The PDK used here is IHP SG13G2 with a modified .lib file: the timing, capacitance and power values were changed, while the .lef, .gds and wire RC files are unchanged. All results below are for the modified .lib, and differ from what the original PDK gives.

[src/rtl/cpu_pkg.sv]
// Shared CPU definitions: ISA opcodes, datapath constants, flag bundle and
// the opcode-class helpers used by the flag register and hazard logic.
package cpu_pkg;

  localparam int WIDTH = 16;
  localparam int OPW   = 4;
  localparam int RW    = 4;

  typedef enum logic [3:0] {
    OP_ADD    = 4'h0,
    OP_SUB    = 4'h1,
    OP_XOR    = 4'h2,
    OP_RED    = 4'h3,
    OP_SLL    = 4'h4,
    OP_SRA    = 4'h5,
    OP_ROR    = 4'h6,
    OP_PADDSB = 4'h7,
    OP_LW     = 4'h8,
    OP_SW     = 4'h9,
    OP_LLB    = 4'hA,
    OP_LHB    = 4'hB,
    OP_B      = 4'hC,
    OP_BR     = 4'hD,
    OP_PCS    = 4'hE,
    OP_HLT    = 4'hF
  } opcode_t;

  typedef struct packed {
    logic n;
    logic z;
    logic v;
  } flags_t;

  function automatic logic sets_all_flags(opcode_t op);
    return (op == OP_ADD) || (op == OP_SUB);
  endfunction

  function automatic logic sets_z_only(opcode_t op);
    return (op == OP_XOR) || (op == OP_SLL) || (op == OP_SRA) || (op == OP_ROR);
  endfunction

endpackage

[src/rtl/ex_mem_flag_stage_if.sv]
// EX -> MEM pipeline bus: the EX-side instruction fields and the registered
// MEM-side copies. The stage is the slave; whoever feeds EX is the master.
interface ex_mem_flag_stage_if #(
  parameter int WIDTH = cpu_pkg::WIDTH,
  parameter int OPW   = cpu_pkg::OPW,
  parameter int RW    = cpu_pkg::RW
);
  logic             ex_valid;
  logic [OPW-1:0]   ex_opcode;
  logic [WIDTH-1:0] ex_result;
  logic             ex_ovf;
  logic [RW-1:0]    ex_rd;
  logic             ex_wr_en;
  logic             ex_mem_rd;
  logic             ex_mem_wr;
  logic [WIDTH-1:0] ex_store_data;

  logic             mem_valid;
  logic [OPW-1:0]   mem_opcode;
  logic [WIDTH-1:0] mem_result;
  logic [RW-1:0]    mem_rd;
  logic             mem_wr_en;
  logic             mem_mem_rd;
  logic             mem_mem_wr;
  logic [WIDTH-1:0] mem_store_data;

  modport master (
    output ex_valid, ex_opcode, ex_result, ex_ovf, ex_rd,
           ex_wr_en, ex_mem_rd, ex_mem_wr, ex_store_data,
    input  mem_valid, mem_opcode, mem_result, mem_rd,
           mem_wr_en, mem_mem_rd, mem_mem_wr, mem_store_data
  );

  modport slave (
    input  ex_valid, ex_opcode, ex_result, ex_ovf, ex_rd,
           ex_wr_en, ex_mem_rd, ex_mem_wr, ex_store_data,
    output mem_valid, mem_opcode, mem_result, mem_rd,
           mem_wr_en, mem_mem_rd, mem_mem_wr, mem_store_data
  );
endinterface

[src/rtl/ex_mem_flag_stage_flag_reg.sv]
// Architectural N/Z/V flag register. Each flag has its own write mask taken
// from the opcode class, so Z-only ops leave N and V untouched.
module flag_reg #(
  parameter int WIDTH = cpu_pkg::WIDTH
) (
  input  logic              clk,
  input  logic              rst,
  input  logic              en,
  input  cpu_pkg::opcode_t  op,
  input  logic [WIDTH-1:0]  result,
  input  logic              ovf,
  output cpu_pkg::flags_t   flags
);

  logic we_nv;
  logic we_z;

  assign we_nv = cpu_pkg::sets_all_flags(op);
  assign we_z  = we_nv | cpu_pkg::sets_z_only(op);

  // NOTE: state is written with <= so every flop samples pre-edge values;
  // blocking assignments here would create order-dependent races.
  always_ff @(posedge clk or posedge rst) begin
    if (rst) begin
      flags <= '0;
    end else if (en) begin
      if (we_nv) begin
        flags.n <= result[WIDTH-1];
        flags.v <= ovf;
      end
      if (we_z) begin
        flags.z <= (result == '0);
      end
    end
  end

endmodule

[src/rtl/ex_mem_flag_stage.sv]
// EX/MEM pipeline register with flag ownership, stall/flush handling and
// sticky halt detection. Flush beats stall; halt blocks all later accepts.
module ex_mem_flag_stage #(
  parameter int WIDTH = cpu_pkg::WIDTH,
  parameter int OPW   = cpu_pkg::OPW,
  parameter int RW    = cpu_pkg::RW
) (
  input  logic                clk,
  input  logic                rst,
  input  logic                stall,
  input  logic                flush,
  ex_mem_flag_stage_if.slave  bus,
  output logic                flag_n,
  output logic                flag_z,
  output logic                flag_v,
  output logic                halted
);

  cpu_pkg::opcode_t op;
  cpu_pkg::flags_t  flags;
  logic             acc;
  logic             is_hlt;

  assign op     = cpu_pkg::opcode_t'(bus.ex_opcode);
  assign is_hlt = (op == cpu_pkg::OP_HLT);
  assign acc    = bus.ex_valid & ~stall & ~flush & ~halted;

  flag_reg #(.WIDTH(WIDTH)) u_flag_reg (
    .clk    (clk),
    .rst    (rst),
    .en     (acc),
    .op     (op),
    .result (bus.ex_result),
    .ovf    (bus.ex_ovf),
    .flags  (flags)
  );

  assign flag_n = flags.n;
  assign flag_z = flags.z;
  assign flag_v = flags.v;

  // NOTE: reset is asynchronous, so it sits in the sensitivity list and
  // clears every register immediately, independent of the clock.
  always_ff @(posedge clk or posedge rst) begin
    if (rst) begin
      bus.mem_valid      <= 1'b0;
      bus.mem_opcode     <= '0;
      bus.mem_result     <= '0;
      bus.mem_rd         <= '0;
      bus.mem_wr_en      <= 1'b0;
      bus.mem_mem_rd     <= 1'b0;
      bus.mem_mem_wr     <= 1'b0;
      bus.mem_store_data <= '0;
      halted             <= 1'b0;
    end else if (flush) begin
      bus.mem_valid      <= 1'b0;
      bus.mem_opcode     <= '0;
      bus.mem_result     <= '0;
      bus.mem_rd         <= '0;
      bus.mem_wr_en      <= 1'b0;
      bus.mem_mem_rd     <= 1'b0;
      bus.mem_mem_wr     <= 1'b0;
      bus.mem_store_data <= '0;
    end else if (!stall) begin
      // Data fields pass straight through; only the controls carry acc.
      bus.mem_valid      <= acc;
      bus.mem_opcode     <= bus.ex_opcode;
      bus.mem_result     <= bus.ex_result;
      bus.mem_rd         <= bus.ex_rd;
      bus.mem_wr_en      <= acc & bus.ex_wr_en & ~is_hlt;
      bus.mem_mem_rd     <= acc & bus.ex_mem_rd;
      bus.mem_mem_wr     <= acc & bus.ex_mem_wr;
      bus.mem_store_data <= bus.ex_store_data;
      if (acc && is_hlt) begin
        halted <= 1'b1;
      end
    end
  end

endmodule

[src/flat_wrapper.sv]
// flat-port wrapper written by rule: the top's interface ports become plain ports
module ex_mem_flag_stage_flat 
#(
  parameter int WIDTH = cpu_pkg::WIDTH,
  parameter int OPW   = cpu_pkg::OPW,
  parameter int RW    = cpu_pkg::RW
)
  (clk, rst, stall, flush, flag_n, flag_z, flag_v, halted, bus_ex_valid, bus_ex_opcode, bus_ex_result, bus_ex_ovf, bus_ex_rd, bus_ex_wr_en, bus_ex_mem_rd, bus_ex_mem_wr, bus_ex_store_data, bus_mem_valid, bus_mem_opcode, bus_mem_result, bus_mem_rd, bus_mem_wr_en, bus_mem_mem_rd, bus_mem_mem_wr, bus_mem_store_data);
  ex_mem_flag_stage_if #(.WIDTH(WIDTH), .OPW(OPW), .RW(RW)) bus_i ();
  input  logic clk;
  input  logic rst;
  input  logic stall;
  input  logic flush;
  output logic flag_n;
  output logic flag_z;
  output logic flag_v;
  output logic halted;
  input wire logic [$bits(bus_i.ex_valid)-1:0] bus_ex_valid;
  input wire logic [$bits(bus_i.ex_opcode)-1:0] bus_ex_opcode;
  input wire logic [$bits(bus_i.ex_result)-1:0] bus_ex_result;
  input wire logic [$bits(bus_i.ex_ovf)-1:0] bus_ex_ovf;
  input wire logic [$bits(bus_i.ex_rd)-1:0] bus_ex_rd;
  input wire logic [$bits(bus_i.ex_wr_en)-1:0] bus_ex_wr_en;
  input wire logic [$bits(bus_i.ex_mem_rd)-1:0] bus_ex_mem_rd;
  input wire logic [$bits(bus_i.ex_mem_wr)-1:0] bus_ex_mem_wr;
  input wire logic [$bits(bus_i.ex_store_data)-1:0] bus_ex_store_data;
  output wire logic [$bits(bus_i.mem_valid)-1:0] bus_mem_valid;
  output wire logic [$bits(bus_i.mem_opcode)-1:0] bus_mem_opcode;
  output wire logic [$bits(bus_i.mem_result)-1:0] bus_mem_result;
  output wire logic [$bits(bus_i.mem_rd)-1:0] bus_mem_rd;
  output wire logic [$bits(bus_i.mem_wr_en)-1:0] bus_mem_wr_en;
  output wire logic [$bits(bus_i.mem_mem_rd)-1:0] bus_mem_mem_rd;
  output wire logic [$bits(bus_i.mem_mem_wr)-1:0] bus_mem_mem_wr;
  output wire logic [$bits(bus_i.mem_store_data)-1:0] bus_mem_store_data;
  assign bus_i.ex_valid = bus_ex_valid;
  assign bus_i.ex_opcode = bus_ex_opcode;
  assign bus_i.ex_result = bus_ex_result;
  assign bus_i.ex_ovf = bus_ex_ovf;
  assign bus_i.ex_rd = bus_ex_rd;
  assign bus_i.ex_wr_en = bus_ex_wr_en;
  assign bus_i.ex_mem_rd = bus_ex_mem_rd;
  assign bus_i.ex_mem_wr = bus_ex_mem_wr;
  assign bus_i.ex_store_data = bus_ex_store_data;
  assign bus_mem_valid = bus_i.mem_valid;
  assign bus_mem_opcode = bus_i.mem_opcode;
  assign bus_mem_result = bus_i.mem_result;
  assign bus_mem_rd = bus_i.mem_rd;
  assign bus_mem_wr_en = bus_i.mem_wr_en;
  assign bus_mem_mem_rd = bus_i.mem_mem_rd;
  assign bus_mem_mem_wr = bus_i.mem_mem_wr;
  assign bus_mem_store_data = bus_i.mem_store_data;
  ex_mem_flag_stage #(.WIDTH(WIDTH), .OPW(OPW), .RW(RW)) u_core (.clk(clk), .rst(rst), .stall(stall), .flush(flush), .bus(bus_i), .flag_n(flag_n), .flag_z(flag_z), .flag_v(flag_v), .halted(halted));
endmodule
[config.mk]
export PLATFORM = ihp-sg13g2
export DESIGN_NAME = ex_mem_flag_stage_flat
export DESIGN_NICKNAME = d
export VERILOG_FILES = /design/src/rtl/cpu_pkg.sv /design/src/rtl/ex_mem_flag_stage_if.sv /design/src/rtl/ex_mem_flag_stage_flag_reg.sv /design/src/rtl/ex_mem_flag_stage.sv /design/src/flat_wrapper.sv
export SDC_FILE = /design/constraint.sdc
export NUM_CORES = 1
export LEC_CHECK = 0
export BUFFER_PORTS_ARGS = -buffer_cell sg13g2_buf_2
export CAP_MARGIN = 20
export CORE_ASPECT_RATIO = 0.5
export CORE_MARGIN = 35
export CORE_UTILIZATION = 27
export CTS_CLUSTER_SIZE = 6
export DETAILED_ROUTE_END_ITERATION = 10
export LIB_FILES = /design/modified/sg13g2_stdcell_typ_1p20V_25C.lib
export PLACE_DENSITY = 0.62
export SYNTH_ARGS = -nofsm -noshare
export SYNTH_HDL_FRONTEND = slang
export SYNTH_HIERARCHICAL = 1
export SYNTH_SLANG_ARGS = --single-unit
[constraint.sdc]
create_clock -name clk -period 1.4 [get_ports clk]
set_input_delay 0.28 -clock clk [delete_from_list [all_inputs] [get_ports clk]]
set_output_delay 0.28 -clock clk [all_outputs]
set_load 0.05 [all_outputs]
[ihp-sg13g2_excerpts/config.mk]
# From ihp-sg13g2/config.mk (excerpt)
# A value set with ?= is a default, which the design's own settings replace.
export DONT_USE_CELLS += \
sg13g2_lgcp_1 \
sg13g2_sighold \
sg13g2_slgcp_1 \
sg13g2_dfrbp_2
export CORE_MARGIN ?= 17.5
export PLACE_DENSITY ?= 0.65
export MIN_ROUTING_LAYER    ?= Metal2
export MAX_ROUTING_LAYER    ?= Metal5
[ihp-sg13g2_excerpts/tech.lef]
# From ihp-sg13g2/lef/sg13g2_tech.lef (excerpt)
LAYER Metal1
  TYPE ROUTING ;
  DIRECTION HORIZONTAL ;
  PITCH 0.42 ;
  WIDTH 0.16 ;
END Metal1
LAYER Metal2
  TYPE ROUTING ;
  DIRECTION VERTICAL ;
  PITCH 0.48 ;
  WIDTH 0.20 ;
END Metal2
LAYER Metal3
  TYPE ROUTING ;
  DIRECTION HORIZONTAL ;
  PITCH 0.42 ;
  WIDTH 0.20 ;
END Metal3
LAYER Metal4
  TYPE ROUTING ;
  DIRECTION VERTICAL ;
  PITCH 0.48 ;
  WIDTH 0.20 ;
END Metal4
LAYER Metal5
  TYPE ROUTING ;
  DIRECTION HORIZONTAL ;
  PITCH 0.42 ;
  WIDTH 0.20 ;
END Metal5
# From ihp-sg13g2/lef/sg13g2_stdcell.lef (excerpt)
SITE CoreSite
  CLASS CORE ;
  SIZE 0.48 BY 3.78 ;
END CoreSite
[ihp-sg13g2_excerpts/setRC.tcl]
# From ihp-sg13g2/setRC.tcl (excerpt)
# Resistance in kohm and capacitance in pF, per um of wire. Final timing uses extracted values instead.
set_layer_rc -layer Metal2 -resistance 2.53519E-03 -capacitance 1.69121E-04
set_layer_rc -layer Metal3 -resistance 1.54329E-03 -capacitance 1.82832E-04
set_layer_rc -layer Metal4 -resistance 6.31424E-04 -capacitance 1.66454E-04
set_layer_rc -layer Metal5 -resistance 6.84051E-04 -capacitance 8.57431E-05
set_wire_rc -signal -resistance 2.07259E-03 -capacitance 1.73072E-04
set_wire_rc -clock -resistance 2.48603E-03 -capacitance 1.44812E-04
[ihp-sg13g2_excerpts/modified/cells.lib]
/* Modified .lib (not the original IHP SG13G2 values) */
/* An excerpt, not the whole library; the values are the modified ones that the flow read. It holds,
   for a selection of cell families, the type with the most total area after synthesis. It also
   covers part of the worst setup path after synthesis. Delay tables are given for some arcs of that
   path, cut to the rows and columns near its slews and loads. Of an arc's conditions, only those
   that set its delay on the path are kept. Further tables are examples, with their first few index
   points only. Other cells, attributes and tables are omitted. */
/* /design/modified/sg13g2_stdcell_typ_1p20V_25C.lib (modified) */
library (sg13g2_stdcell_typ_1p20V_25C) {
  delay_model : table_lookup;
  capacitive_load_unit (1,pf);
  leakage_power_unit : "1pW";
  time_unit : "1ns";
  voltage_unit : "1V";
  nom_voltage : 1.2;
  power_lut_template (POWER_7x7ds1) {
    variable_1 : input_transition_time;
    variable_2 : total_output_net_capacitance;
  }
  lu_table_template (TIMING_DELAY_7x7ds1) {
    variable_1 : input_net_transition;
    variable_2 : total_output_net_capacitance;
  }
  power_lut_template (passive_POWER_7x1ds1) {
    variable_1 : input_transition_time;
  }
  cell (sg13g2_a21oi_1) {
    area : 9.072;
    cell_leakage_power : 81.2787;
    pin (Y) {
      direction : "output";
      function : "!((A1*A2)+B1)";
      max_capacitance : 0.3;
      timing () {
        related_pin : "B1";
        timing_sense : negative_unate;
        timing_type : combinational;
        when : "(A1 * !A2)";
        cell_rise (TIMING_DELAY_7x7ds1) {
          index_1 ("0.0186, 0.0966, 0.174");
          index_2 ("0.001, 0.0234, 0.039");
          values ( \
            "0.0610675, 0.245477, 0.370475", \
            "0.0986344, 0.294104, 0.419444", \
            "0.121527, 0.340478, 0.467124" \
          );
        }
      }
      internal_power () {
        related_pin : "B1";
        rise_power (POWER_7x7ds1) {
          index_1 ("0.0186, 0.0966, 0.174");
          index_2 ("0.001, 0.0234");
          values ( \
            "0.00286621, 0.00343808", \
            "0.00279024, 0.00312001", \
            "0.00298706, 0.00302218" \
          );
        }
      }
    }
    pin (A1) {
      direction : "input";
      capacitance : 0.00319476;
    }
    pin (A2) {
      direction : "input";
      capacitance : 0.00323246;
    }
    pin (B1) {
      direction : "input";
      capacitance : 0.00305099;
    }
  }
  cell (sg13g2_and4_1) {
    area : 14.5152;
    cell_leakage_power : 91.1454;
    pin (X) {
      direction : "output";
      function : "(A*B*C*D)";
      max_capacitance : 0.3;
      timing () {
        related_pin : "A";
        timing_sense : positive_unate;
        timing_type : combinational;
        cell_rise (TIMING_DELAY_7x7ds1) {
          index_1 ("0.0186, 0.0966");
          index_2 ("0.001, 0.0234, 0.039");
          values ( \
            "0.117196, 0.202549, 0.249485", \
            "0.148176, 0.234235, 0.281087" \
          );
        }
      }
    }
    pin (A) {
      direction : "input";
      capacitance : 0.00229868;
    }
    pin (B) {
      direction : "input";
      capacitance : 0.00242092;
    }
    pin (C) {
      direction : "input";
      capacitance : 0.00241645;
    }
    pin (D) {
      direction : "input";
      capacitance : 0.00242418;
    }
  }
  cell (sg13g2_buf_1) {
    area : 7.2576;
    cell_leakage_power : 82.7377;
    pin (X) {
      direction : "output";
      function : "A";
      max_capacitance : 0.3;
    }
    pin (A) {
      direction : "input";
      capacitance : 0.00196915;
    }
  }
  cell (sg13g2_buf_8) {
    area : 23.5872;
    pin (X) {
      direction : "output";
      function : "A";
      max_capacitance : 2.4;
      timing () {
        related_pin : "A";
        timing_sense : positive_unate;
        timing_type : combinational;
        cell_fall (TIMING_DELAY_7x7ds1) {
          index_1 ("0.0186, 0.0966");
          index_2 ("0.001, 0.1872");
          values ( \
            "0.0737577, 0.150443", \
            "0.117232, 0.195333" \
          );
        }
      }
    }
    pin (A) {
      direction : "input";
      capacitance : 0.00745223;
    }
  }
  cell (sg13g2_dfrbpq_1) {
    area : 48.9888;
    cell_leakage_power : 474.78;
    pin (Q) {
      direction : "output";
      function : "IQ";
      max_capacitance : 0.3;
      timing () {
        related_pin : "CLK";
        timing_sense : non_unate;
        timing_type : rising_edge;
        cell_rise (TIMING_DELAY_7x7ds1) {
          index_1 ("0.0186, 0.0966");
          index_2 ("0.001, 0.0234, 0.039");
          values ( \
            "0.17038, 0.241496, 0.28871", \
            "0.211332, 0.283075, 0.330416" \
          );
        }
      }
    }
    pin (CLK) {
      direction : "input";
      capacitance : 0.00296356;
      internal_power () {
        rise_power (passive_POWER_7x1ds1) {
          index_1 ("0.0186, 0.0966");
          values ( \
            "0.0119305, 0.0115133" \
          );
        }
      }
    }
    pin (D) {
      direction : "input";
      capacitance : 0.00151899;
    }
    pin (RESET_B) {
      direction : "input";
      capacitance : 0.00544273;
    }
    ff (IQ,IQN) {
      clear : "RESET_B'";
      clocked_on : "CLK";
      next_state : "D";
    }
  }
  cell (sg13g2_inv_1) {
    area : 5.4432;
    cell_leakage_power : 60.4831;
    pin (Y) {
      direction : "output";
      function : "!(A)";
      max_capacitance : 0.3;
      timing () {
        related_pin : "A";
        timing_sense : negative_unate;
        timing_type : combinational;
        cell_rise (TIMING_DELAY_7x7ds1) {
          index_1 ("0.0186, 0.0966");
          index_2 ("0.001, 0.0234, 0.039");
          values ( \
            "0.0178913, 0.0738603, 0.111479", \
            "0.0346551, 0.11082, 0.149938" \
          );
        }
      }
    }
    pin (A) {
      direction : "input";
      capacitance : 0.00226529;
    }
  }
  cell (sg13g2_mux2_1) {
    area : 18.144;
    cell_leakage_power : 115.779;
    pin (X) {
      direction : "output";
      function : "(!S*A0)+(S*A1)";
      max_capacitance : 0.3;
      timing () {
        related_pin : "S";
        timing_sense : negative_unate;
        timing_type : combinational;
        when : "(A0 * !A1)";
        cell_fall (TIMING_DELAY_7x7ds1) {
          index_1 ("0.0186, 0.0966, 0.174, 0.3294");
          index_2 ("0.001, 0.0234");
          values ( \
            "0.196822, 0.290651", \
            "0.244229, 0.337956", \
            "0.274438, 0.367997", \
            "0.31777, 0.411463" \
          );
        }
      }
    }
    pin (A0) {
      direction : "input";
      capacitance : 0.00247469;
    }
    pin (A1) {
      direction : "input";
      capacitance : 0.0025673;
    }
    pin (S) {
      direction : "input";
      capacitance : 0.00449478;
    }
  }
  cell (sg13g2_nand2b_1) {
    area : 9.072;
    cell_leakage_power : 99.0359;
    pin (Y) {
      direction : "output";
      function : "!(!A_N*B)";
      max_capacitance : 0.3;
      timing () {
        related_pin : "B";
        timing_sense : negative_unate;
        timing_type : combinational;
        cell_fall (TIMING_DELAY_7x7ds1) {
          index_1 ("0.3294, 0.6408, 1.263");
          index_2 ("0.001, 0.0234");
          values ( \
            "0.0911873, 0.242277", \
            "0.115309, 0.31938", \
            "0.149467, 0.433984" \
          );
        }
      }
      internal_power () {
        related_pin : "B";
        rise_power (POWER_7x7ds1) {
          index_1 ("0.0186, 0.0966");
          index_2 ("0.001, 0.0234, 0.039");
          values ( \
            "0.00258709, 0.00278098, 0.00274781", \
            "0.00240389, 0.00261395, 0.00264455" \
          );
        }
      }
    }
    pin (A_N) {
      direction : "input";
      capacitance : 0.00201796;
    }
    pin (B) {
      direction : "input";
      capacitance : 0.00272283;
    }
  }
  cell (sg13g2_nor4_2) {
    area : 21.7728;
    cell_leakage_power : 197.54;
    pin (Y) {
      direction : "output";
      function : "!(A+B+C+D)";
      max_capacitance : 0.6;
      timing () {
        related_pin : "A";
        timing_sense : negative_unate;
        timing_type : combinational;
        cell_rise (TIMING_DELAY_7x7ds1) {
          index_1 ("0.0186, 0.0966, 0.174");
          index_2 ("0.001, 0.0468");
          values ( \
            "0.176814, 0.613921", \
            "0.217289, 0.655271", \
            "0.243769, 0.68633" \
          );
        }
      }
    }
    pin (A) {
      direction : "input";
      capacitance : 0.0066803;
    }
    pin (B) {
      direction : "input";
      capacitance : 0.00663191;
    }
    pin (C) {
      direction : "input";
      capacitance : 0.00657959;
    }
    pin (D) {
      direction : "input";
      capacitance : 0.00641941;
    }
  }
  cell (sg13g2_or3_1) {
    area : 12.7008;
    cell_leakage_power : 64.6192;
    pin (X) {
      direction : "output";
      function : "(A+B+C)";
      max_capacitance : 0.3;
      timing () {
        related_pin : "A";
        timing_sense : positive_unate;
        timing_type : combinational;
        cell_rise (TIMING_DELAY_7x7ds1) {
          index_1 ("0.0186, 0.0966, 0.174");
          index_2 ("0.001, 0.0234, 0.039");
          values ( \
            "0.0703665, 0.144095, 0.191739", \
            "0.114932, 0.18909, 0.23669", \
            "0.145231, 0.220579, 0.268138" \
          );
        }
      }
    }
    pin (A) {
      direction : "input";
      capacitance : 0.00308713;
    }
    pin (B) {
      direction : "input";
      capacitance : 0.00300788;
    }
    pin (C) {
      direction : "input";
      capacitance : 0.00285967;
    }
  }
}
Results with the modified .lib:
# Word-level counts from Yosys, hierarchy flattened
# Index checks and enable logic that the tools add are counted.
[word_totals]
input_bits = 49
output_inout_bits = 48
register_bits = 48
word_cells = 57
[classes]
n_eq_ne = 7
muxes = 16
n_bitwise = 12
n_reduce_logical = 10
[ops]
columns = ["op", "count"]
rows = [
  ["16-bit two-way mux", 4],
  ["16-bit zero test", 1],
  ["4-bit two-way mux", 4],
  ["4-bit by 3-bit == test with 1-bit output (second input constant)", 3],
  ["1-bit two-way mux", 8],
  ["1-bit AND", 7],
  ["4-bit by 1-bit == test with 1-bit output (second input constant)", 1],
  ["4-bit by 2-bit == test with 1-bit output (second input constant)", 1],
  ["4-bit == test (second input constant)", 1],
  ["4-bit zero test", 1],
  ["1-bit logical OR", 4],
  ["1-bit NOT", 4],
  ["2-bit AND reduction", 2],
  ["3-bit AND reduction", 1],
  ["2-bit by 1-bit inequality test with 1-bit output (second input constant)", 1],
  ["1-bit logical AND", 1],
  ["1-bit OR", 1],
]

# Longest topological paths before layout
[logic_depth]
word_depth = 8
depth_mapped = 5
depth_no_buf = 5

# Modules after synthesis
# The synthesis kept the hierarchy.
[by_module_without_submodules]
columns = ["mod", "seq_area_each_um2", "area_per_inst_um2", "instances", "cells_each"]
rows = [
  ["ex_mem_flag_stage", 2204.5, 3510.9, 1, 193],
  ["flag_reg", 147.0, 339.3, 1, 15],
]

# Worst setup path before layout
# OpenSTA, ideal clock, no wires.
[synth_timing]
path_type = "input port to flip-flop"
from = "input port flush"
to = "register u_core/u_flag_reg/flags[1] (netlist name)"
required_time_ns = 1.259
setup_time_ns = 0.141
n_path_buf = 1
setup_slack_ns = 0.073
stages = 5
t_arrival_ns = 1.186
path_cell_list = "buf_8 nor4_2 nand2b_1 a21oi_1 mux2_1"
[synth_via]
elab_chain_len = 4
[synth_lines]
columns = ["element", "line", "source"]
rows = [
  ["start, declared", "flat_wrapper.sv:13", "input logic flush;"],
  ["1-bit NOT (no source line)", "-", ""],
  ["1-bit AND (2 in a row)", "ex_mem_flag_stage.sv:26", "assign acc = bus.ex_valid & ~stall & ~flush & ~halted;"],
  ["named net u_core.acc", "ex_mem_flag_stage.sv:21", "logic acc;"],
  ["2-bit AND reduction (no source line)", "-", ""],
]
# The timed path passes the listed nets, and every way through them passes these cells.
# A chain may end at the register's enable or synchronous reset.

# Worst setup path in the final report
[layout_timing]
from = "input port flush"
to = "register u_core/u_flag_reg/flags[1] (netlist name)"
[layout_via]
elab_chain_len = 4
[layout_lines]
columns = ["element", "line"]
rows = [
  ["1-bit NOT (no source line)", "-"],
  ["1-bit AND (2 in a row)", "ex_mem_flag_stage.sv:26"],
  ["named net u_core.acc", "ex_mem_flag_stage.sv:21"],
  ["2-bit AND reduction (no source line)", "-"],
]
# The timed path passes the listed nets, and every way through them passes these cells.

# Cells and area after synthesis, for the excerpt's cell types
[synth_cell_usage]
columns = ["cell_type", "count", "total_area_um2"]
rows = [
  ["dfrbpq_1", 48, 2351.5],
  ["a21oi_1", 41, 372.0],
  ["nand2b_1", 41, 372.0],
  ["nor4_2", 5, 108.9],
  ["buf_1", 12, 87.1],
  ["mux2_1", 3, 54.4],
  ["buf_8", 2, 47.2],
  ["and4_1", 2, 29.0],
  ["inv_1", 3, 16.3],
  ["or3_1", 1, 12.7],
  ["types not in the excerpt (4)", 50, 399.2],
  ["total", 208, 3850.2],
]

# Worst setup path after synthesis, arc by arc
# OpenSTA, ideal clock, no wires.
[synth_path_start]
path_type = "input port to flip-flop"
input_arrival_ns = 0.2800
[synth_path_arcs]
columns = ["cell_type", "pins", "edges", "in_slew_ns", "load_cap_pF", "arc_delay_ns", "out_arrival_ns"]
rows = [
  ["buf_8", "A to X", "fall to fall", 0.0000, 0.0178, 0.0703, 0.3503],
  ["nor4_2", "A to Y", "fall to rise", 0.0254, 0.0175, 0.3376, 0.6879],
  ["nand2b_1", "B to Y", "rise to fall", 0.3538, 0.0057, 0.1258, 0.8137],
  ["a21oi_1", "B1 to Y", "fall to rise", 0.0840, 0.0045, 0.1232, 0.9369],
  ["mux2_1", "S to X", "rise to fall", 0.1027, 0.0015, 0.2488, 1.1857],
]
[synth_capture]
t_arrival_ns = 1.1857
required_time_ns = 1.2591
setup_slack_ns = 0.0734

Results with the modified .lib:
==> flow_metrics.tcl <==
set metrics [dict create \
    ys_ff_latch 48 \
    drtIter0Drc 126 \
    wl_metal4_um 119 \
    worst_pin_slew_ps 290 \
    finClkSkew_ps 2.98 \
    setup_tns_ps 0 \
    startpoint_type "input pin" \
    synthesis.area_um2 3850 \
    synth_compound_area_frac 0.113 \
    p_sw_frac 0.186 \
    ys_warn_count 5 \
    arrival_ps 1210 \
    synthTopCellsByArea "dfrbpq_1 61%, a21oi_1 9.7%, nand2b_1 9.7%, nand2_1 7.5%, nor4_2 2.8%" \
    cts_made_buffers 9 \
    die_h_um 154 \
    drc 0 \
    synthMuxAreaShare 0.0141 \
    gr-usage-all-layers 0.0381 \
    drv_slew 0 \
    hold_path.class "input pin to flip-flop" \
    synth_comb_area_leader "simple AND/OR/NAND/NOR gates" \
    pwr-share-seq 0.648 \
    yosys.area_share.simple 0.223 \
    synth-main-ff-cell "dfrbpq_1" \
    io_buffer_count 96 \
    coreArea_um2 13400 \
    cts_root_buf "buf_8" \
    timing.rr.end "u_core/u_flag_reg/flags[1]$_DFFE_PP0P_" \
    place_area_um2 4810 \
    drv_cap 0 \
    route.metal3.wl_um 2890 \
    htree_num_levels 3 \
    status "complete, no violations" \
    ant_nets 0 \
    dpl.cell_count 320 \
    start_util 0.288 \
    grt_pass1_vias 1904 \
    worstSetupPathType "input pin to flip-flop" \
    r2r_cells 4 \
    use_metal4 0 \
    p_comb_frac 0.121 \
    vias 1846 \
    postCtsSetupBuffers 0 \
    busiest_layer "Metal2" \
    seqCellArea_um2 2350 \
    cts.clk_slew.worst_paths_ps 40 \
    p_leak_nw 416 \
    cts_tree "done" \
    drv_fanout 0 \
    yosysTopAreaCell "dfrbpq_1" \
    final_area_um2 5020 \
    grt_max_degree 9 \
    period_needed_ps 1140 \
    wl_metal2_um 7890 \
    clk_path_buf_depth 2 \
    gp_congestion 0.474 \
    drt-total-wl_um 10900 \
    synth_nets 257 \
    synth.most_common_cell "dfrbpq_1" \
    antenna_found_initial 0 \
    netlist_instances 208 \
    clk_latency_ps 200 \
    r2r-start "u_core/halted$_DFFE_PP0P_" \
    setup_viol 0 \
    clockPowerShare 0.231 \
    viasPerCell 5.61 \
    fin_util 0.375 \
    synth_area_per_cell_um2 18.5 \
    cp_max_fo 3 \
    wl_per_cell_um 33.1 \
    synthXorXnorAreaFrac 0 \
    finalCritPeriodShare 0.812 \
    crit_end "u_core/u_flag_reg/flags[1]$_DFFE_PP0P_" \
    dieWidth_um 239 \
    drive_gt1_frac 0.337 \
    vdd_drop_max_mv 9.81 \
    dp_hpwl_um 9440 \
    taps 0 \
    gr-usage-metal3 0.0376 \
    syn_to_final_growth_pct 30.3 \
    synthDistinctLibCells 14 \
    yosysTopAreaCellShare 0.611 \
    overflow 0 \
    worstPathRequired_ps 1470 \
    p_int_mw 2.68 \
    rsz0062_at_grt "no" \
    timing.reg2reg.setup_slack_ps 280 \
    first_pass_iters 4 \
    fin_nets 380 \
    slew_headroom 0.884 \
    die-area_um2 36900 \
    multi_input_area_um2 1350 \
    grt_pass1_wl_um 15200 \
    fmax_mhz 880 \
    cts.sinks 48 \
    ctsResizeCount 0 \
    power_density_nw_per_um2 655 \
    antenna_cells 0 \
    ys_seq_area_frac 0.611 \
    hold_viol_final 0 \
    rows 21 \
    metal2_usage 0.125 \
    cts_hold_buffers 0 \
    synthTopCellsByCount "48 x dfrbpq_1, 41 x a21oi_1, 41 x nand2b_1" \
    ioPinCount 97 \
    fillers 852 \
    switchingPower_mw 0.611 \
    cp-startpoint "flush" \
    stdcell_count 329 \
    setup.worst_path.end_class "flip-flop" \
]
==> cells in the final DEF, fill, tap and decap left out, drive strengths merged <==
master and count:
nand2 40, dfrbpq 48, nand2b 41, mux2 3, and4 2, nor4 5, or3 1, a21oi 41
nor2b 2, and2 3, inv 3, a21o 5, buf 135
==> cell families (layout without fill, tap and decap cells) <==
group           count (synthesis)  count (layout)
flops                          48              48
compound gates                 46              46
simple gates                   94              94
buf+inv                        17             138
mux                             3               3
==> worst min-delay path by stage <==
stage,startpoint,end,cells past startpoint
2_1_floorplan,bus_ex_opcode[0],u_core/bus.mem_opcode[0]$_DFFE_PP0P_,2
3_3_place_gp,u_core/bus.mem_store_data[9]$_DFFE_PP0P_,u_core/bus.mem_store_data[9]$_DFFE_PP0P_,2
3_5_place_dp,u_core/bus.mem_store_data[4]$_DFFE_PP0P_,u_core/bus.mem_store_data[4]$_DFFE_PP0P_,2
4_1_cts,bus_ex_store_data[4],u_core/bus.mem_store_data[4]$_DFFE_PP0P_,3
5_1_grt,bus_ex_store_data[13],u_core/bus.mem_store_data[13]$_DFFE_PP0P_,3
6_report,bus_ex_store_data[10],u_core/bus.mem_store_data[10]$_DFFE_PP0P_,3
==> stage by stage <==
stage | total power, mW | setup slack [ps] | hold WS [ps]
global route | 3.38 | 190 | 291
global placement | 2.55 | 99.3 | 321
detailed placement | 2.56 | 51.9 | 328
floorplan | 2.40 | 73.4 | 421
CTS | 3.31 | 259 | 283
finish | 3.29 | 263 | 299
==> flip-flops by register name (all words and copies together), names as in the netlist <==
signal / count
u_core/bus.mem_valid: 1
u_core/bus.mem_result: 16
u_core/halted: 1
u_core/bus.mem_mem_rd: 1
u_core/bus.mem_wr_en: 1
u_core/u_flag_reg/flags: 3
u_core/bus.mem_mem_wr: 1
u_core/bus.mem_rd: 4
u_core/bus.mem_store_data: 16
u_core/bus.mem_opcode: 4
==> power groups by stage <==
stage	clock network (mW)	logic, mW	registers (mW)
after floorplan	0	0.120	2.28
after global placement	0	0.399	2.15
after detailed placement	0	0.406	2.15
after CTS	0.777	0.406	2.13
after global routing	0.818	0.427	2.13
final	0.760	0.399	2.13
==> worst max-delay path: stages <==
cell      delay (ps)
buf_2             90
nor4_2           300
nand2b_1         130
a21oi_1          150
mux2_1           270
==> area by class of cell <==
cell class	count	area share
sequential	48	0.469
clock buffer	9	0.0423
timing repair buffer	126	0.217
multi-input combinational	143	0.269
inverter	3	0.00325
==> layer usage <==
metal,share of wire,up-vias
Metal4,0.011,0
Metal2,0.72,862
Metal3,0.27,12
Metal5,0,-
Metal1,-,972
Note: power is estimated with default switching activity, not from simulation.
